**config.mk**
```make
export PLATFORM = ihp-sg13g2
export DESIGN_NAME = football_kick_ctrl
export DESIGN_NICKNAME = d
export VERILOG_FILES = /design/src/rtl/football_kick_ctrl.sv
export SDC_FILE = /design/constraint.sdc
export NUM_CORES = 1
export LEC_CHECK = 0
export BUFFER_PORTS_ARGS = -buffer_cell sg13g2_buf_2
export CAP_MARGIN = 10
export CORE_MARGIN = 22
export CORE_UTILIZATION = 50
export DETAILED_ROUTE_END_ITERATION = 8
export GPL_TIMING_DRIVEN = 0
export PLACE_DENSITY = 0.75
export SLEW_MARGIN = 0
export SYNTH_ARGS = -nofsm -noshare
export SYNTH_HDL_FRONTEND = slang
export SYNTH_SLANG_ARGS = --single-unit
```
**constraint.sdc**
```tcl
create_clock -name clk -period 1.4 [get_ports clk]
set_input_delay 0 -clock clk [delete_from_list [all_inputs] [get_ports clk]]
set_output_delay 0 -clock clk [all_outputs]
set_load 0.02 [all_outputs]
```
**src/rtl/football_kick_ctrl.sv**
```systemverilog
// Kick controller: registers the robot sensor, decodes a fire decision,
// debounces it, then drives a fixed-width kick pulse followed by a cooldown.
module football_kick_ctrl #(
  parameter int DEB_CYCLES  = 3,
  parameter int KICK_CYCLES = 4,
  parameter int COOL_CYCLES = 8
) (
  input  logic       clk,
  input  logic       rst_n,
  input  logic       enable,
  input  logic [2:0] sensor,
  output logic       decision,
  output logic       kick,
  output logic       busy,
  output logic [1:0] state,
  output logic [7:0] kick_count
);

  typedef enum logic [1:0] {
    IDLE     = 2'd0,
    DEBOUNCE = 2'd1,
    KICK     = 2'd2,
    COOLDOWN = 2'd3
  } state_t;

  localparam logic [3:0] DEB_LAST  = 4'(DEB_CYCLES - 1);
  localparam logic [3:0] KICK_LAST = 4'(KICK_CYCLES - 1);
  localparam logic [7:0] COOL_LAST = 8'(COOL_CYCLES - 1);

  state_t     cur, nxt;
  logic [2:0] s_q;
  logic [3:0] deb_cnt, deb_nxt;
  logic [3:0] kick_cnt, kick_nxt;
  logic [7:0] cool_cnt, cool_nxt;

  always_comb begin
    case (s_q)
      3'b010, 3'b101, 3'b110, 3'b111: decision = 1'b1;
      default:                        decision = 1'b0;
    endcase
  end

  always_comb begin
    nxt      = cur;
    deb_nxt  = deb_cnt;
    kick_nxt = kick_cnt;
    cool_nxt = cool_cnt;
    case (cur)
      IDLE: begin
        if (enable && decision) begin
          nxt     = DEBOUNCE;
          deb_nxt = 4'd1;
        end
      end
      DEBOUNCE: begin
        if (!enable || !decision) begin
          nxt     = IDLE;
          deb_nxt = 4'd0;
        end else if (deb_cnt == DEB_LAST) begin
          nxt      = KICK;
          deb_nxt  = 4'd0;
          kick_nxt = 4'd0;
        end else begin
          deb_nxt = deb_cnt + 4'd1;
        end
      end
      // sensor and enable are deliberately ignored once the kick is committed
      KICK: begin
        if (kick_cnt == KICK_LAST) begin
          nxt      = COOLDOWN;
          cool_nxt = 8'd0;
        end else begin
          kick_nxt = kick_cnt + 4'd1;
        end
      end
      COOLDOWN: begin
        if (cool_cnt == COOL_LAST) nxt = IDLE;
        else                       cool_nxt = cool_cnt + 8'd1;
      end
      default: nxt = IDLE;
    endcase
  end

  always_ff @(posedge clk or negedge rst_n) begin
    if (!rst_n) begin
      cur        <= IDLE;
      s_q        <= 3'b000;
      deb_cnt    <= 4'd0;
      kick_cnt   <= 4'd0;
      cool_cnt   <= 8'd0;
      kick       <= 1'b0;
      busy       <= 1'b0;
      kick_count <= 8'd0;
    end else begin
      cur      <= nxt;
      s_q      <= sensor;
      deb_cnt  <= deb_nxt;
      kick_cnt <= kick_nxt;
      cool_cnt <= cool_nxt;
      // outputs registered from next state so they track state exactly
      kick     <= (nxt == KICK);
      busy     <= (nxt == KICK) || (nxt == COOLDOWN);
      if (cur == DEBOUNCE && nxt == KICK && kick_count != 8'hFF)
        kick_count <= kick_count + 8'd1;
    end
  end

  assign state = cur;

endmodule

```
**ihp-sg13g2_excerpts/config.mk**
```make
# Some lines of ihp-sg13g2/config.mk
# A value set with ?= is a default, which the design's own settings replace.
export DONT_USE_CELLS += \
sg13g2_lgcp_1 \
sg13g2_sighold \
sg13g2_slgcp_1 \
sg13g2_dfrbp_2
export IO_PLACER_V ?= Metal2
export IO_PLACER_H ?= Metal3
export CORE_MARGIN ?= 17.5
export PLACE_DENSITY ?= 0.65
export MIN_ROUTING_LAYER    ?= Metal2
export MAX_ROUTING_LAYER    ?= Metal5
```
**ihp-sg13g2_excerpts/tech.lef**
```lef
# Some lines of ihp-sg13g2/lef/sg13g2_tech.lef
LAYER Metal2
  TYPE ROUTING ;
  DIRECTION VERTICAL ;
  PITCH 0.48 ;
  WIDTH 0.20 ;
END Metal2
LAYER Metal3
  TYPE ROUTING ;
  DIRECTION HORIZONTAL ;
  PITCH 0.42 ;
  WIDTH 0.20 ;
END Metal3
LAYER Metal4
  TYPE ROUTING ;
  DIRECTION VERTICAL ;
  PITCH 0.48 ;
  WIDTH 0.20 ;
END Metal4
LAYER Metal5
  TYPE ROUTING ;
  DIRECTION HORIZONTAL ;
  PITCH 0.42 ;
  WIDTH 0.20 ;
END Metal5
# Some lines of ihp-sg13g2/lef/sg13g2_stdcell.lef
SITE CoreSite
  CLASS CORE ;
  SIZE 0.48 BY 3.78 ;
END CoreSite
```
**ihp-sg13g2_excerpts/setRC.tcl**
```tcl
# Some lines of ihp-sg13g2/setRC.tcl
# Resistance in kohm and capacitance in pF, per um of wire. Final timing uses extracted values instead.
set_layer_rc -layer Metal2 -resistance 2.53519E-03 -capacitance 1.69121E-04
set_layer_rc -layer Metal3 -resistance 1.54329E-03 -capacitance 1.82832E-04
set_layer_rc -layer Metal4 -resistance 6.31424E-04 -capacitance 1.66454E-04
set_layer_rc -layer Metal5 -resistance 6.84051E-04 -capacitance 8.57431E-05
set_wire_rc -signal -resistance 2.07259E-03 -capacitance 1.73072E-04
set_wire_rc -clock -resistance 2.48603E-03 -capacitance 1.44812E-04
```
**ihp-sg13g2_excerpts/cells.lib**
```liberty
/* Excerpt of the cell library that the flow read, with its values unchanged. Cells: for some kinds
   of gate, the type with the most instances after synthesis of run 1. Some cells of the worst setup
   path after synthesis of run 1 are included. Delay tables are given for some arcs of that path.
   Where several tables fit an arc's edges, the slowest sets its delay; tables that set no delay on
   this path are left out. The other tables are samples, cut to their first index points. Other
   cells, attributes and tables are omitted. */
/* ihp-sg13g2/lib/sg13g2_stdcell_typ_1p20V_25C.lib */
library (sg13g2_stdcell_typ_1p20V_25C) {
  delay_model : table_lookup;
  capacitive_load_unit (1,pf);
  leakage_power_unit : "1pW";
  time_unit : "1ns";
  voltage_unit : "1V";
  nom_temperature : 25;
  nom_voltage : 1.2;
  operating_conditions (sg13g2_stdcell_typ_1p20V_25C) {
    process : 1;
    temperature : 25;
    voltage : 1.2;
  }
  power_lut_template (POWER_7x7ds1) {
    variable_1 : input_transition_time;
    variable_2 : total_output_net_capacitance;
  }
  lu_table_template (TIMING_DELAY_7x7ds1) {
    variable_1 : input_net_transition;
    variable_2 : total_output_net_capacitance;
  }
  power_lut_template (passive_POWER_7x1ds1) {
    variable_1 : input_transition_time;
  }
  cell (sg13g2_a21oi_1) {
    area : 9.072;
    cell_leakage_power : 114.477;
    pin (Y) {
      direction : "output";
      function : "!((A1*A2)+B1)";
      internal_power () {
        related_pin : "B1";
        rise_power (POWER_7x7ds1) {
          index_1 ("0.0186, 0.0966, 0.174");
          index_2 ("0.001, 0.0234");
          values ( \
            "0.00220478, 0.00264468", \
            "0.00214634, 0.00240001", \
            "0.00229774, 0.00232475" \
          );
        }
      }
    }
    pin (A1) {
      direction : "input";
      capacitance : 0.00301392;
    }
    pin (A2) {
      direction : "input";
      capacitance : 0.00304949;
    }
    pin (B1) {
      direction : "input";
      capacitance : 0.00287829;
    }
  }
  cell (sg13g2_buf_8) {
    area : 23.5872;
    pin (X) {
      direction : "output";
      function : "A";
      timing () {
        related_pin : "A";
        timing_sense : positive_unate;
        timing_type : combinational;
        cell_rise (TIMING_DELAY_7x7ds1) {
          index_1 ("0.0186, 0.0966, 0.174, 0.3294, 0.6408, 1.263, 2.5074");
          index_2 ("0.001, 0.1872, 0.312, 0.5184, 0.864, 1.44, 2.4");
          values ( \
            "0.0558704, 0.128711, 0.172578, 0.244419, 0.365035, 0.565099, 0.898737", \
            "0.0936785, 0.167695, 0.211413, 0.283443, 0.403843, 0.604508, 0.938082", \
            "0.118276, 0.194256, 0.23788, 0.309986, 0.430223, 0.630608, 0.964049", \
            "0.153844, 0.234287, 0.277558, 0.348997, 0.468887, 0.668695, 1.00243", \
            "0.202884, 0.292883, 0.335451, 0.406911, 0.526009, 0.725633, 1.05896", \
            "0.269509, 0.377137, 0.419155, 0.489546, 0.608051, 0.806617, 1.13888", \
            "0.359444, 0.487487, 0.536873, 0.606497, 0.725066, 0.923544, 1.25452" \
          );
        }
      }
    }
    pin (A) {
      direction : "input";
      capacitance : 0.00856578;
    }
  }
  cell (sg13g2_dfrbpq_1) {
    area : 48.9888;
    cell_leakage_power : 510.516;
    pin (Q) {
      direction : "output";
      function : "IQ";
      timing () {
        related_pin : "CLK";
        timing_sense : non_unate;
        timing_type : rising_edge;
        cell_rise (TIMING_DELAY_7x7ds1) {
          index_1 ("0.0186, 0.0966, 0.174, 0.3294, 0.6408, 1.263, 2.5074");
          index_2 ("0.001, 0.0234, 0.039, 0.0648, 0.108, 0.18, 0.3");
          values ( \
            "0.156312, 0.221556, 0.264872, 0.336742, 0.456284, 0.655461, 0.98727", \
            "0.193883, 0.259702, 0.303134, 0.374646, 0.494267, 0.693571, 1.02603", \
            "0.219552, 0.28525, 0.328671, 0.400172, 0.519756, 0.718981, 1.05283", \
            "0.258003, 0.323679, 0.367198, 0.438686, 0.558207, 0.75734, 1.0894", \
            "0.313349, 0.378983, 0.422406, 0.494019, 0.613563, 0.812697, 1.14462", \
            "0.389671, 0.455303, 0.498808, 0.570266, 0.689911, 0.889149, 1.22102", \
            "0.492522, 0.55849, 0.601935, 0.673454, 0.793027, 0.992345, 1.32417" \
          );
        }
      }
    }
    pin (CLK) {
      direction : "input";
      capacitance : 0.00276968;
      internal_power () {
        rise_power (passive_POWER_7x1ds1) {
          index_1 ("0.0186, 0.0966");
          values ( \
            "0.0110468, 0.0106605" \
          );
        }
      }
    }
    pin (D) {
      direction : "input";
      capacitance : 0.00141962;
    }
    pin (RESET_B) {
      direction : "input";
      capacitance : 0.00508666;
    }
    ff (IQ,IQN) {
      clear : "RESET_B'";
      clocked_on : "CLK";
      next_state : "D";
    }
  }
  cell (sg13g2_mux2_1) {
    area : 18.144;
    pin (X) {
      direction : "output";
      function : "(!S*A0)+(S*A1)";
      timing () {
        related_pin : "S";
        timing_sense : negative_unate;
        timing_type : combinational;
        when : "(A0 * !A1)";
        cell_rise (TIMING_DELAY_7x7ds1) {
          index_1 ("0.0186, 0.0966, 0.174, 0.3294, 0.6408, 1.263, 2.5074");
          index_2 ("0.001, 0.0234, 0.039, 0.0648, 0.108, 0.18, 0.3");
          values ( \
            "0.115562, 0.184804, 0.228487, 0.300162, 0.420002, 0.619189, 0.950864", \
            "0.148863, 0.218209, 0.261906, 0.333675, 0.453421, 0.652689, 0.984593", \
            "0.169573, 0.238893, 0.282511, 0.354227, 0.473924, 0.673092, 1.00505", \
            "0.198968, 0.268352, 0.312032, 0.383808, 0.503451, 0.702602, 1.03451", \
            "0.239616, 0.309238, 0.352924, 0.424786, 0.544443, 0.743686, 1.07545", \
            "0.291374, 0.361519, 0.405289, 0.477068, 0.596893, 0.796155, 1.12786", \
            "0.354329, 0.426147, 0.46997, 0.541779, 0.661602, 0.861093, 1.19323" \
          );
        }
      }
    }
    pin (A0) {
      direction : "input";
      capacitance : 0.00278055;
    }
    pin (A1) {
      direction : "input";
      capacitance : 0.00288461;
    }
    pin (S) {
      direction : "input";
      capacitance : 0.00505031;
    }
  }
  cell (sg13g2_nand2_1) {
    area : 7.2576;
    cell_leakage_power : 81.2456;
    pin (Y) {
      direction : "output";
      function : "!(A*B)";
    }
    pin (A) {
      direction : "input";
      capacitance : 0.00288593;
    }
    pin (B) {
      direction : "input";
      capacitance : 0.00297812;
    }
  }
}
```
# After elaboration in Yosys (flattened, before gate mapping)
# Index checks and enable logic that the tools add are counted.
totals:
  input_bits: 6
  ff_bits: 31
  wordCells: 64
op_classes:
  eq_ne: 19
  addsub: 4
  n_mux: 18
  n_reduce_logical: 15
ops:
  columns: ["operator", "count"]
  rows:
  - ["4-bit two-way mux", 6]
  - ["8-bit by 1-bit adder with 8-bit output (second input constant)", 2]
  - ["8-bit two-way mux", 2]
  - ["4-bit one-hot mux with 2 select lines", 2]
  - ["8-bit one-hot mux with 2 select lines", 1]
  - ["2-bit inequality test (second input constant)", 6]
  - ["2-bit two-way mux", 5]
  - ["3-bit == test (second input constant)", 3]
  - ["4-bit by 1-bit adder with 4-bit output (second input constant)", 2]
  - ["2-bit == test (second input constant)", 4]
  - ["4-bit by 2-bit == test with 1-bit output (second input constant)", 2]
  - ["8-bit by 3-bit == test with 1-bit output (second input constant)", 1]
  - ["8-bit inequality test (second input constant)", 1]
  - ["2-bit one-hot mux with 4 select lines", 1]
  - ["2-bit nonzero test", 3]
  - ["4-bit AND reduction", 1]
  - ["4-bit OR reduction", 1]
  - ["3-bit by 2-bit == test with 1-bit output (second input constant)", 1]
  - ["1-bit logical AND", 3]
  - ["3-bit AND reduction", 1]
  - ["2-bit by 1-bit == test with 1-bit output (second input constant)", 1]
  - ["1-bit logical NOT", 2]
  - ["2-bit logical NOT", 1]
  - ["1-bit logical OR", 2]
  - ["2 further kinds", 2]

# Longest topological paths before layout
# Gate-level depths: netlist of run 1.
logic_depth:
  depth_word: 10
  depth_mapped: 6

# Worst setup path before layout of run 1
# OpenSTA, ideal clock, no wires.
synth_timing:
  kind: "register to register"
  startpoint: "reg cur[0], in the netlist state[0]"
  endpoint: "reg kick_count[5]"
  setup_time_ps: 119
  path_stages_with_launch: 7
  required_time_ps: 1281
  path_buffers: 2
  arrival_ps: 969
  synth_period_minus_slack_ps: 1088
  slack_ps: 312
  cell_sequence: "dfrbpq_1 buf_8 nor2b_2 and3_2 buf_8 nand4_1 mux2_1"
synth_between:
  elab_chain_cells: 6
  word_cells_on_any_way: 13
  cone_classes: "4 x eq/ne; 6 x mux; 3 x reduce/logical"
synth_lines:
  columns: ["element", "line", "source"]
  rows:
  - ["start: declaration", "30", "state_t cur, nxt;"]
  - ["start signal: assignment", "95", "cur <= nxt;"]
  - ["2-bit two-way mux", "59", "end else if (deb_cnt == DEB_LAST) begin"]
  - ["2-bit two-way mux", "56", "if (!enable || !decision) begin"]
  - ["2-bit one-hot mux with 4 select lines", "48", "case (cur)"]
  - ["2-bit == test", "103", "if (cur == DEBOUNCE && nxt == KICK && kick_count != 8'hFF)"]
  - ["1-bit logical AND * (2 in series)", "103", null]
  - ["end signal: assignment", "104", "kick_count <= kick_count + 8'd1;"]
  - ["end: declaration", "16", "output logic [7:0] kick_count"]
# Every way passes the cells marked *; elsewhere a longest branch is shown, timed or not.
# A chain may end at the register's enable or synchronous reset.

# Worst setup path after layout of run 1
layout_timing:
  startpoint: "reg cur[0], in the netlist state[0]"
  endpoint: "reg kick_count[6]"
# The elaborated chain is that of the path after synthesis.

# The excerpt's cells in the synthesized netlist of run 1
synth_cells_by_type:
  columns: ["lib_cell", "count", "area_um2"]
  rows:
  - ["dfrbpq_1", 30, 1469.7]
  - ["nand2_1", 15, 108.9]
  - ["a21oi_1", 13, 117.9]
  - ["mux2_1", 5, 90.7]
  - ["buf_8", 3, 70.8]
  - ["types not in the excerpt (26)", 93, 932.5]
  - ["total", 159, 2790.4]

# Slew, load and delay along the worst setup path after synthesis of run 1
# OpenSTA, ideal clock, no wires.
synth_launch:
  kind: "register to register"
  launch_clk_at_ns: 0.0000
synth_path_arcs:
  columns: ["lib_cell", "pins", "edge_in_out", "input_slew_ns", "output_load_pF", "cell_delay_ns", "out_arrival_ns"]
  rows:
  - ["dfrbpq_1", "CLK->Q", "rise->rise", 0.0000, 0.0287, 0.2272, 0.2272]
  - ["buf_8", "A->X", "rise->rise", 0.1244, 0.0280, 0.1133, 0.3405]
  - ["nor2b_2", "B_N->Y", "rise->rise", 0.0322, 0.0080, 0.1058, 0.4464]
  - ["and3_2", "C->X", "rise->rise", 0.0648, 0.0144, 0.1688, 0.6151]
  - ["buf_8", "A->X", "rise->rise", 0.0560, 0.0302, 0.0855, 0.7006]
  - ["nand4_1", "C->Y", "rise->fall", 0.0301, 0.0050, 0.1149, 0.8155]
  - ["mux2_1", "S->X", "fall->rise", 0.1088, 0.0014, 0.1534, 0.9689]
synth_path_end:
  arrival_ns: 0.9689
  required_time_ns: 1.2807
  slack_ns: 0.3118

==> results of run 1 <==
worst register-to-register path, delay by kind of cell (launching register included):
kind                   cells  stage delay [ps]
buffers and inverters      4              370
multiplexers               1              160
flip-flops                 1              200
AND/OR/NAND/NOR            3              450
layer usage:
metal | global-route usage | up-vias
Metal5 | 0 | -
Metal4 | 0 | 0
Metal3 | 0.0660 | 12
Metal2 | 0.145 | 538
Metal1 | - | 668
final cells by class:
class / count / area (um^2)
Fill cell: 287 / 2100
Sequential cell: 30 / 1470
Multi-Input combinational cell: 114 / 1180
Timing Repair Buffer: 32 / 303
Clock buffer: 9 / 131
Buffer: 7 / 105
Inverter: 8 / 43.5
Clock inverter: 2 / 10.9
power groups by stage:
| stage | registers (W) | clock network, W | logic, W |
|---|---|---|---|
| floorplan | 0.00156 | 0 | 0.000386 |
| global placement | 0.00154 | 0 | 0.000560 |
| detailed placement | 0.00155 | 0 | 0.000603 |
| CTS | 0.00154 | 0.000446 | 0.000610 |
| global route | 0.00156 | 0.000481 | 0.000691 |
| finish | 0.00154 | 0.000440 | 0.000624 |
how the worst max path moves through the flow:
| stage | cells past startpoint | to | start |
|---|---|---|---|
| finish | 8 | kick_count[6]$_DFFE_PN0P_ | state[0]$_DFF_PN0_ |
| global route | 8 | kick_count[6]$_DFFE_PN0P_ | state[0]$_DFF_PN0_ |
| CTS | 8 | kick_count[6]$_DFFE_PN0P_ | state[0]$_DFF_PN0_ |
| detailed placement | 8 | kick_count[6]$_DFFE_PN0P_ | state[0]$_DFF_PN0_ |
| global placement | 6 | kick_count[5]$_DFFE_PN0P_ | state[0]$_DFF_PN0_ |
| floorplan | 6 | kick_count[5]$_DFFE_PN0P_ | state[0]$_DFF_PN0_ |
cell usage after synthesis, types with 4 or more instances:
master | n | area, um^2
sg13g2_mux2_1 | 5 | 90.7
sg13g2_nand4_1 | 7 | 76.2
sg13g2_and3_1 | 4 | 50.8
sg13g2_a21o_1 | 5 | 63.5
sg13g2_or2_1 | 4 | 36.3
sg13g2_nor2b_1 | 5 | 45.4
sg13g2_nand2_1 | 15 | 109
sg13g2_o21ai_1 | 5 | 45.4
sg13g2_dfrbpq_1 | 30 | 1470
sg13g2_and2_1 | 4 | 36.3
sg13g2_inv_1 | 8 | 43.5
sg13g2_a21oi_1 | 13 | 118
sg13g2_xor2_1 | 4 | 58.1
sg13g2_nor2_1 | 13 | 94.3
sg13g2_nand3_1 | 10 | 90.7
kinds of logic (layout without fill, tap and decap cells):
logic type	after synthesis	count (layout)
muxes	6	6
buffers and inverters	15	58
and+or+nand+nor	76	76
DFF	30	30
AOI/OAI and AO/OA	27	27
xor gates and xnor gates	5	5
state kept, by name, indices dropped and copies added (netlist names):
name and flops:
busy 1, cool_cnt 8, deb_cnt 4, kick 1, kick_cnt 4, kick_count 8
s_q 3, state 1
through the flow:
stage	power, W	utilization	instance area [um^2]	setup WS, ps
floorplan	0.00195	-	2790	312
global placement	0.00210	0.553	2950	328
detailed placement	0.00215	0.566	3030	-35.2
CTS	0.00260	0.602	3220	8.26
global route	0.00273	0.606	3240	17.1
finish	0.00260	0.606	3240	92.0
repair_timing:
action,CTS,global route
hold buffers,3,0
gates resized for setup,1,4
setup endpoints to repair,3,12
pin swaps,0,0
hold endpoints to repair,3,0
setup buffers,0,1
==> impl_table.tex, run 1 <==
\begin{tabular}{lr}
\hline
Metric & Value \\
\hline
\multicolumn{2}{l}{\textbf{Outcome}} \\
Status & finished clean \\
\multicolumn{2}{l}{\textbf{Worst hold path}} \\
End point of the most critical hold path & deb\_cnt[2]\$\_DFFE\_PN0P\_ \\
Worst hold path stage count & 4 \\
HP Class & input port to register \\
Start point of the worst min-delay path & enable \\
\multicolumn{2}{l}{\textbf{Timing}} \\
WHS & 53.6 ps \\
Period utilization & 0.934 \\
Number of max-fanout violations in the final report & 0 \\
Slew @ Worst Pin & 383 ps \\
Total setup violations reported at the end of the flow & 0 \\
Number of endpoints with negative hold slack in the final report & 0 \\
Post-route minimum period & 1310 ps \\
Max Transition Viols Final & 0 \\
Peak Freq & 0.765 GHz \\
Max transition margin & 0.847 \\
Aggregate negative setup slack & 0 ps \\
Unrepaired setup endpoints after global routing & false \\
Final setup skew & 4.84 ps \\
\multicolumn{2}{l}{\textbf{Critical path}} \\
Data arrival time at the worst-slack endpoint & 1400 ps \\
Endpoint of the worst register-to-register path & kick\_count[6]\$\_DFFE\_PN0P\_ \\
Internal reg-to-reg setup slack & 90 ps \\
Kind of cell with the highest combined delay on the critical path & simple AND/OR/NAND/NOR gates \\
Stage delay of the slowest cell on the critical path & 200 ps \\
Reg2reg start & state[0]\$\_DFF\_PN0\_ \\
Biggest fanout along the worst timing path & 8 \\
Worst Path Buf+Inv & 4 \\
Crit path kind & register to register \\
Most common cell on crit path & sg13g2\_buf\_8 \\
Critical path cell sequence & buf\_8 -> buf\_2 -> nor2b\_2 -> and3\_2 -> buf\_8 -> buf\_4 -> nand4\_1 -> mux2\_1 \\
Req. time, crit path & 1500 ps \\
Crit. End Element & register \\
Count of cells along the worst register-to-register path & 8 \\
Critical path launch point type & register \\
Critical-path cell with the highest stage delay & sg13g2\_dfrbpq\_1 \\
\multicolumn{2}{l}{\textbf{Floorplanning}} \\
Die W & 119 um \\
Die outline area & 0.0141 mm\^{}2 \\
Number of placement rows & 19 \\
Die Height & 119 um \\
Tap Count & 0 \\
I/O pin count & 19 \\
Area of the placeable core & 0.00534 mm\^{}2 \\
Effective utilization at floorplan & 0.522 \\
\multicolumn{2}{l}{\textbf{Power and ir drop}} \\
Internal power & 0.00194 W \\
Reported leakage power & 148 nW \\
Part of the power in the clock network & 0.169 \\
Part of the total power dissipated in sequential elements & 0.591 \\
Power per unit of standard cell area & 803 mW/mm\^{}2 \\
Switching part of the total power & 0.253 \\
Max VDD drop & 6.68 mV \\
Combinational cell fraction of total power & 0.240 \\
Net switching component of the power & 0.000660 W \\
\multicolumn{2}{l}{\textbf{Place}} \\
IO buf count & 18 \\
Cell count after placement & 187 \\
Placer congestion estimate & 0.482 \\
Estimated wirelength of the detail-placed design & 3500 um \\
\multicolumn{2}{l}{\textbf{Yosys}} \\
Synth cell types & 31 \\
Area of the mapped netlist & 0.00279 mm\^{}2 \\
Yosys warning count & 1 \\
Average cell area after synthesis & 17.6 um\^{}2 \\
Post-synthesis share of cell area spent on xor and xnor gates & 0.0260 \\
Dominant combinational cell family by area after synthesis & simple AND/OR/NAND/NOR gates \\
Synthesized Nets & 165 \\
Flip-flop cell with the highest count after synthesis & sg13g2\_dfrbpq\_1 \\
Complex-gate fraction of the synthesized area & 0.0981 \\
Multiplexer area fraction after synthesis & 0.0397 \\
Area fraction in and, or, nand and nor cells after synthesis & 0.256 \\
Number of synthesized register bits & 30 \\
Post-synthesis instance total & 159 \\
Sequential share of the synthesized area & 0.527 \\
\multicolumn{2}{l}{\textbf{Detailed routing}} \\
Post-detailed-route DRC marker count & 0 \\
Detailed-route wire length per cell & 23.4 um \\
Routed length on Metal2 & 2850 um \\
Wirelength, routed & 4730 um \\
Metal3 wire length & 1840 um \\
Vias per inst & 6.03 \\
Sum of Metal4 wire segment lengths after detailed routing & 45 um \\
First-pass DRT Iterations & 4 \\
Highest metal layer used by the detailed router & Metal4 \\
DRT antenna net count & 0 \\
Count of vias placed by the detailed router & 1,218 \\
Starting DRC count in detailed routing & 72 \\
\multicolumn{2}{l}{\textbf{Global route}} \\
Global-route wire length before repair & 7700 um \\
Initial antenna violation count & 0 \\
GR Overflow Total & 0 \\
Number of global-route vias before repair & 1,231 \\
Overall routing resource usage & 0.0501 \\
Largest net degree at the start of global routing & 9 \\
\multicolumn{2}{l}{\textbf{Clock network}} \\
TritonCTS sink count & 30 \\
Total CTS buffers & 9 \\
TritonCTS clock tree & done \\
Post-CTS clock slew at the launch and capture registers of the worst setup and hold paths & 40 ps \\
Depth of the CTS H-tree & 3 \\
Clock latency of the later-clocked register in the worst-skew pair & 220 ps \\
Root buffer cell & sg13g2\_buf\_4 \\
Max clock buf depth & 2 \\
\multicolumn{2}{l}{\textbf{Final layout}} \\
Diodes inserted & 0 \\
Leading cell type in the layout, fill and taps excluded & sg13g2\_dfrbpq\_1 \\
Count of nets after finishing & 208 \\
Layout overhead on the synthesized area & 16.1\% \\
Commonest cells after routing, fill and taps aside & sg13g2\_dfrbpq\_1, sg13g2\_buf\_2, sg13g2\_nand2\_1, sg13g2\_nor2\_1, sg13g2\_a21oi\_1 \\
Fraction of final layout cells with drive strength greater than 1 & 0.208 \\
Final cell count without fillers & 202 \\
\multicolumn{2}{l}{\textbf{Run}} \\
Max Cap Violations & 0 \\
\hline
\end{tabular}
Power figures use the tool's default switching activity.
==> run 2: changes to the inputs <==
--- a/config.mk
+++ b/config.mk
@@ -10,7 +10,9 @@
 export CORE_MARGIN = 22
 export CORE_UTILIZATION = 50
 export DETAILED_ROUTE_END_ITERATION = 8
+export GPL_ROUTABILITY_DRIVEN = 0
 export GPL_TIMING_DRIVEN = 0
+export HOLD_SLACK_MARGIN = 0.15
 export PLACE_DENSITY = 0.75
 export SLEW_MARGIN = 0
 export SYNTH_ARGS = -nofsm -noshare
==> impl_table.tex, run 2 (same netlist as run 1, synthesis figures left out) <==
\begin{tabular}{lr}
\hline
Metric & Value \\
\hline
\multicolumn{2}{l}{\textbf{Timing}} \\
Total setup violations reported at the end of the flow & 0 (unchanged) \\
Number of endpoints with negative hold slack in the final report & 0 (unchanged) \\
Unrepaired setup endpoints after global routing & false \\
Period utilization & 0.934 (about the same) \\
Slew @ Worst Pin & 389 ps (+6.26 ps) \\
Number of max-fanout violations in the final report & 0 (unchanged) \\
Peak Freq & 0.765 GHz (about the same) \\
Final setup skew & 4.84 ps (-0.00200 ps) \\
Max transition margin & 0.845 (-0.00250) \\
Post-route minimum period & 1310 ps (-0.0887 ps) \\
Max Transition Viols Final & 0 (unchanged) \\
Aggregate negative setup slack & 0 ps (unchanged) \\
Worst Setup Slack, final & 92.1 ps (+0.0887 ps) \\
\multicolumn{2}{l}{\textbf{Final layout}} \\
Diodes inserted & 0 (unchanged) \\
Count of filler cells inserted in the layout & 284 (-1.0\%) \\
Fraction of final layout cells with drive strength greater than 1 & 0.206 (-0.00204) \\
Final cell count without fillers & 204 (+0.99\%) \\
Count of nets after finishing & 210 (+0.96\%) \\
Commonest cells after routing, fill and taps aside & sg13g2\_dfrbpq\_1, sg13g2\_buf\_2, sg13g2\_nand2\_1, sg13g2\_nor2\_1, sg13g2\_a21oi\_1 \\
Footprint of the multi-input gates & 0.00118 mm\^{}2 (unchanged) \\
Seq. cell area & 0.00147 mm\^{}2 (unchanged) \\
Leading cell type in the layout, fill and taps excluded & sg13g2\_dfrbpq\_1 \\
Layout overhead on the synthesized area & 17.3\% \\
Largest registers ranked by flip-flop count & cool\_cnt: 8 flops, kick\_count: 8 flops \\
\multicolumn{2}{l}{\textbf{Clock network}} \\
TritonCTS clock tree & done \\
Post-CTS clock slew at the launch and capture registers of the worst setup and hold paths & 40 ps (about the same) \\
Clock latency of the later-clocked register in the worst-skew pair & 220 ps (about the same) \\
Total CTS buffers & 9 (unchanged) \\
Depth of the CTS H-tree & 3 (unchanged) \\
Max clock buf depth & 2 (unchanged) \\
Root buffer cell & sg13g2\_buf\_4 \\
TritonCTS sink count & 30 (unchanged) \\
\multicolumn{2}{l}{\textbf{Place}} \\
DP Worst Slack & -35.2 ps (unchanged) \\
IO buf count & 18 (unchanged) \\
Cell count after placement & 187 (unchanged) \\
Estimated wirelength of the detail-placed design & 3500 um (unchanged) \\
\multicolumn{2}{l}{\textbf{Power and ir drop}} \\
Max VDD drop & 6.68 mV (about the same) \\
Combinational cell fraction of total power & 0.241 (about the same) \\
Part of the power in the clock network & 0.169 (about the same) \\
Reported leakage power & 147 nW (-0.79\%) \\
Part of the total power dissipated in sequential elements & 0.590 (about the same) \\
Net switching component of the power & 0.000661 W (+0.12\%) \\
Internal power & 0.00195 W (+0.15\%) \\
Switching part of the total power & 0.253 (about the same) \\
Power per unit of standard cell area & 797 mW/mm\^{}2 (-0.85\%) \\
\multicolumn{2}{l}{\textbf{Detailed routing}} \\
Wirelength, routed & 4740 um (+0.17\%) \\
Sum of Metal4 wire segment lengths after detailed routing & 49 um (+8.9\%) \\
Count of vias placed by the detailed router & 1,222 (+0.33\%) \\
Detailed-route wire length per cell & 23.2 um (-0.81\%) \\
Routed length on Metal2 & 2860 um (+0.21\%) \\
DRT antenna net count & 0 (unchanged) \\
Post-detailed-route DRC marker count & 0 (unchanged) \\
First-pass DRT Iterations & 4 (unchanged) \\
Starting DRC count in detailed routing & 82 (+14\%) \\
Metal3 wire length & 1840 um (-0.16\%) \\
Vias per inst & 5.99 (-0.66\%) \\
\multicolumn{2}{l}{\textbf{Global route}} \\
Initial antenna violation count & 0 (unchanged) \\
Number of global-route vias before repair & 1,235 (+0.32\%) \\
Overall routing resource usage & 0.0501 (unchanged) \\
Global-route wire length before repair & 7700 um (unchanged) \\
GR Overflow Total & 0 (unchanged) \\
Largest net degree at the start of global routing & 9 (unchanged) \\
\multicolumn{2}{l}{\textbf{Critical path}} \\
Biggest fanout along the worst timing path & 8 (unchanged) \\
Data arrival time at the worst-slack endpoint & 1410 ps (about the same) \\
Crit path kind & register to register \\
Req. time, crit path & 1500 ps (about the same) \\
Crit. End Element & register \\
Critical path launch point type & register \\
\multicolumn{2}{l}{\textbf{Floorplanning}} \\
I/O pin count & 19 (unchanged) \\
Tap Count & 0 (unchanged) \\
Die outline area & 0.0141 mm\^{}2 (unchanged) \\
Effective utilization at floorplan & 0.522 (unchanged) \\
Die W & 119 um (unchanged) \\
Area of the placeable core & 0.00534 mm\^{}2 (unchanged) \\
Number of placement rows & 19 (unchanged) \\
Die Height & 119 um (unchanged) \\
\multicolumn{2}{l}{\textbf{Outcome}} \\
Status & finished clean \\
\multicolumn{2}{l}{\textbf{Worst hold path}} \\
HP Class & input port to register \\
\multicolumn{2}{l}{\textbf{Run}} \\
Max Cap Violations & 0 (unchanged) \\
\hline
\end{tabular}
## run 2: per-layer routing
layer	vias to the layer above	share of wire	track usage
Metal5	-	0	0
Metal4	0	0.010	0
Metal3	13	0.39	0.0660
Metal2	537	0.60	0.145
Metal1	672	-	-
## run 2: final cells by class
type | count | area share
buffer | 7 | 0.0322
clock buffer | 9 | 0.0399
clock inverter | 2 | 0.00333
inverter | 8 | 0.0133
multi-input combinational | 114 | 0.360
sequential | 30 | 0.449
timing repair buffer | 34 | 0.103
## run 2: worst paths after layout
path	cells past startpoint	slack (ps)	to	startpoint
hold reg to reg	1	300	kick_count[1]$_DFFE_PN0P_	kick_count[1]$_DFFE_PN0P_
max in group asynchronous	5	370	kick_count[3]$_DFFE_PN0P_	rst_n
min in group asynchronous	3	450	kick_count[7]$_DFFE_PN0P_	rst_n
setup reg to reg	8	90	kick_count[6]$_DFFE_PN0P_	state[0]$_DFF_PN0_
hold / removal	2	240	s_q[0]$_DFF_PN0_	sensor[0]
setup / recovery	8	90	kick_count[6]$_DFFE_PN0P_	state[0]$_DFF_PN0_
## run 2: power groups by stage
stage / clock (W) / sequential, W / combinational, W
global route: 0.000481 / 0.00156 / 0.000695
CTS: 0.000446 / 0.00154 / 0.000614
floorplan: 0 / 0.00156 / 0.000386
global placement: 0 / 0.00154 / 0.000560
finish: 0.000440 / 0.00154 / 0.000628
detailed placement: 0 / 0.00155 / 0.000603
## run 2: what timing repair did
item / CTS / global route
setup buffers: 0 / 1
resized for setup: 1 / 4
gates cloned: 0 / 0
hold buffers: 5 / 0
hold endpoints to repair: 10 / 0
endpoints found under the setup margin: 3 / 12
## run 2: per-stage QoR
stage / util / power [W] / instance area, um^2 / hold slack (ps)
6_report: 0.613 / 0.00261 / 3270 / 244
5_1_grt: 0.613 / 0.00274 / 3270 / 234
4_1_cts: 0.608 / 0.00260 / 3250 / 238
3_5_place_dp: 0.566 / 0.00215 / 3030 / 91.2
3_3_place_gp: 0.553 / 0.00210 / 2950 / 91.1
2_1_floorplan: - / 0.00195 / 2790 / 32.2
## run 2: critical path, cell delays in order (launching register included)
cell,delay (ps)
sg13g2_dfrbpq_1,200
sg13g2_buf_8,80
sg13g2_buf_2,110
sg13g2_nor2b_2,140
sg13g2_and3_2,180
sg13g2_buf_8,80
sg13g2_buf_4,100
sg13g2_nand4_1,130
sg13g2_mux2_1,160
==> run 3: changes to the inputs <==
--- a/config.mk
+++ b/config.mk
@@ -9,11 +9,12 @@
 export CAP_MARGIN = 10
 export CORE_MARGIN = 22
 export CORE_UTILIZATION = 50
+export CTS_CLUSTER_SIZE = 4
 export DETAILED_ROUTE_END_ITERATION = 8
 export GPL_ROUTABILITY_DRIVEN = 0
 export GPL_TIMING_DRIVEN = 0
 export HOLD_SLACK_MARGIN = 0.15
-export PLACE_DENSITY = 0.75
+export PLACE_DENSITY = 0.72
 export SLEW_MARGIN = 0
 export SYNTH_ARGS = -nofsm -noshare
 export SYNTH_HDL_FRONTEND = slang
==> impl_table.tex, run 3 (same netlist as run 1, synthesis figures left out) <==
\begin{tabular}{lr}
\hline
Metric & Value \\
\hline
\multicolumn{2}{l}{\textbf{Timing}} \\
Number of max-fanout violations in the final report & 0 (unchanged) \\
Post-route minimum period & 1300 ps (-5.28 ps) \\
Max transition margin & 0.864 (+0.0190) \\
Period utilization & 0.930 (-0.00377) \\
Slew @ Worst Pin & 342 ps (-47.7 ps) \\
Total setup violations reported at the end of the flow & 0 (unchanged) \\
Final setup skew & 4.84 ps (-0.00520 ps) \\
Unrepaired setup endpoints after global routing & false \\
Peak Freq & 0.768 GHz (+0.41\%) \\
Max Transition Viols Final & 0 (unchanged) \\
Number of endpoints with negative hold slack in the final report & 0 (unchanged) \\
\multicolumn{2}{l}{\textbf{Detailed routing}} \\
Post-detailed-route DRC marker count & 0 (unchanged) \\
Routed length on Metal2 & 2650 um (-7.0\%) \\
First-pass DRT Iterations & 4 (unchanged) \\
Starting DRC count in detailed routing & 90 (+9.8\%) \\
Sum of Metal4 wire segment lengths after detailed routing & 157 um (+220\%) \\
Wirelength, routed & 4680 um (-1.3\%) \\
Count of vias placed by the detailed router & 1,242 (+1.6\%) \\
Detailed-route wire length per cell & 23.2 um (-0.29\%) \\
Metal3 wire length & 1870 um (+1.9\%) \\
DRT antenna net count & 0 (unchanged) \\
Vias per inst & 6.15 (+2.6\%) \\
\multicolumn{2}{l}{\textbf{Place}} \\
Cell count after placement & 187 (unchanged) \\
Estimated wirelength of the detail-placed design & 3430 um (-2.1\%) \\
IO buf count & 18 (unchanged) \\
\multicolumn{2}{l}{\textbf{Worst hold path}} \\
Worst hold path stage count & 2 (unchanged) \\
HP Class & input port to register \\
Start point of the worst min-delay path & sensor[0] \\
End point of the most critical hold path & s\_q[0]\$\_DFF\_PN0\_ \\
\multicolumn{2}{l}{\textbf{Global route}} \\
GR Overflow Total & 0 (unchanged) \\
Number of global-route vias before repair & 1,227 (-0.65\%) \\
Overall routing resource usage & 0.0501 (unchanged) \\
Largest net degree at the start of global routing & 9 (unchanged) \\
Global-route wire length before repair & 7690 um (-0.19\%) \\
Initial antenna violation count & 0 (unchanged) \\
\multicolumn{2}{l}{\textbf{Critical path}} \\
Crit path kind & register to register \\
Count of cells along the worst register-to-register path & 8 (unchanged) \\
Crit. End Element & register \\
Internal reg-to-reg setup slack & 100 ps (about the same) \\
Req. time, crit path & 1500 ps (about the same) \\
Endpoint of the worst register-to-register path & kick\_count[6]\$\_DFFE\_PN0P\_ \\
Reg2reg start & state[0]\$\_DFF\_PN0\_ \\
Critical path launch point type & register \\
Data arrival time at the worst-slack endpoint & 1400 ps (about the same) \\
Biggest fanout along the worst timing path & 8 (unchanged) \\
\multicolumn{2}{l}{\textbf{Clock network}} \\
Root buffer cell & sg13g2\_buf\_4 \\
TritonCTS clock tree & done \\
Post-CTS clock slew at the launch and capture registers of the worst setup and hold paths & 40 ps (about the same) \\
TritonCTS sink count & 30 (unchanged) \\
Depth of the CTS H-tree & 3 (unchanged) \\
Clock latency of the later-clocked register in the worst-skew pair & 220 ps (about the same) \\
Max clock buf depth & 2 (unchanged) \\
Total CTS buffers & 9 (unchanged) \\
Number of buffers added for setup after CTS & 0 (unchanged) \\
\multicolumn{2}{l}{\textbf{Floorplanning}} \\
Die W & 119 um (unchanged) \\
Die Height & 119 um (unchanged) \\
Die outline area & 0.0141 mm\^{}2 (unchanged) \\
Number of placement rows & 19 (unchanged) \\
Effective utilization at floorplan & 0.522 (unchanged) \\
Area of the placeable core & 0.00534 mm\^{}2 (unchanged) \\
Tap Count & 0 (unchanged) \\
I/O pin count & 19 (unchanged) \\
\multicolumn{2}{l}{\textbf{Final layout}} \\
Commonest cells after routing, fill and taps aside & sg13g2\_dfrbpq\_1, sg13g2\_buf\_2, sg13g2\_nand2\_1, sg13g2\_nor2\_1, sg13g2\_a21oi\_1 \\
Post-route core utilization & 0.608 (-0.00441) \\
Count of nets after finishing & 208 (-0.95\%) \\
Layout overhead on the synthesized area & 16.4\% \\
Final cell count without fillers & 202 (-0.98\%) \\
Leading cell type in the layout, fill and taps excluded & sg13g2\_dfrbpq\_1 \\
Fraction of final layout cells with drive strength greater than 1 & 0.208 (+0.00204) \\
Largest registers ranked by flip-flop count & cool\_cnt: 8 flops, kick\_count: 8 flops \\
Diodes inserted & 0 (unchanged) \\
\multicolumn{2}{l}{\textbf{Power and ir drop}} \\
Power per unit of standard cell area & 800 mW/mm\^{}2 (+0.49\%) \\
Max VDD drop & 6.39 mV (-4.5\%) \\
Reported leakage power & 149 nW (+0.99\%) \\
\multicolumn{2}{l}{\textbf{Run}} \\
Max Cap Violations & 0 (unchanged) \\
\multicolumn{2}{l}{\textbf{Outcome}} \\
Status & finished clean \\
\hline
\end{tabular}
==> run 3: area by class of cell <==
class,count,area [um^2]
Buffer,7,105
Inverter,8,43.5
Sequential cell,30,1470
Clock buffer,9,131
Multi-Input combinational cell,114,1180
Fill cell,282,2090
Timing Repair Buffer,32,312
Clock inverter,2,10.9
==> run 3: critical path, cell delays in order, from the launching register on <==
cell	delay, ps
sg13g2_dfrbpq_1	200
sg13g2_buf_8	80
sg13g2_buf_2	110
sg13g2_nor2b_2	140
sg13g2_and3_2	180
sg13g2_buf_8	90
sg13g2_buf_4	100
sg13g2_nand4_1	130
sg13g2_mux2_1	160
==> run 3: how the worst max path moves through the flow <==
stage                                      endpoint          startpoint  slack (ps)  cells after the start
after detailed placement  kick_count[5]$_DFFE_PN0P_  state[0]$_DFF_PN0_         -50                      8
after CTS                 kick_count[5]$_DFFE_PN0P_  state[0]$_DFF_PN0_        0.02                      8
final                     kick_count[6]$_DFFE_PN0P_  state[0]$_DFF_PN0_         100                      8
after floorplan           kick_count[5]$_DFFE_PN0P_  state[0]$_DFF_PN0_         310                      6
after global placement    kick_count[5]$_DFFE_PN0P_  state[0]$_DFF_PN0_         310                      6
after global routing             state[0]$_DFF_PN0_      busy$_DFF_PN0_           1                      8
==> run 3: routing by layer <==
| layer | vias to the layer above | GRT usage | part of all wire |
|---|---|---|---|
| Metal1 | 667 | - | - |
| Metal2 | 533 | 0.142 | 0.57 |
| Metal3 | 42 | 0.0680 | 0.40 |
| Metal4 | 0 | 0 | 0.034 |
| Metal5 | - | 0 | 0 |
==> run 3: through the flow <==
stage / hold slack, ps / power (W) / area (um^2) / setup TNS (ps) / setup WS (ps)
final: 243 / 0.00260 / 3250 / 0 / 97.4
after global routing: 224 / 0.00274 / 3250 / 0 / 1.01
after CTS: 234 / 0.00261 / 3240 / 0 / 0.0244
after detailed placement: 91.3 / 0.00216 / 3030 / -144 / -54.2
after global placement: 91.3 / 0.00210 / 2950 / 0 / 309
after floorplan: 32.2 / 0.00195 / 2790 / 0 / 312
==> run 3: what timing repair did <==
action                     4_1_cts  5_1_grt
pin swaps                        0        2
setup endpoints to repair        4        6
hold buffers                     4        0
resized for setup                2        3
hold endpoints to repair         9        0
==> run 3: report_power, final <==
| part | switching, W | internal, W | total [W] |
|---|---|---|---|
| Combinational | 0.000336 | 0.000285 | 0.000621 |
| Clock | 0.000199 | 0.000239 | 0.000438 |
| Sequential | 0.000124 | 0.00142 | 0.00154 |
| Total | 0.000659 | 0.00194 | 0.00260 |
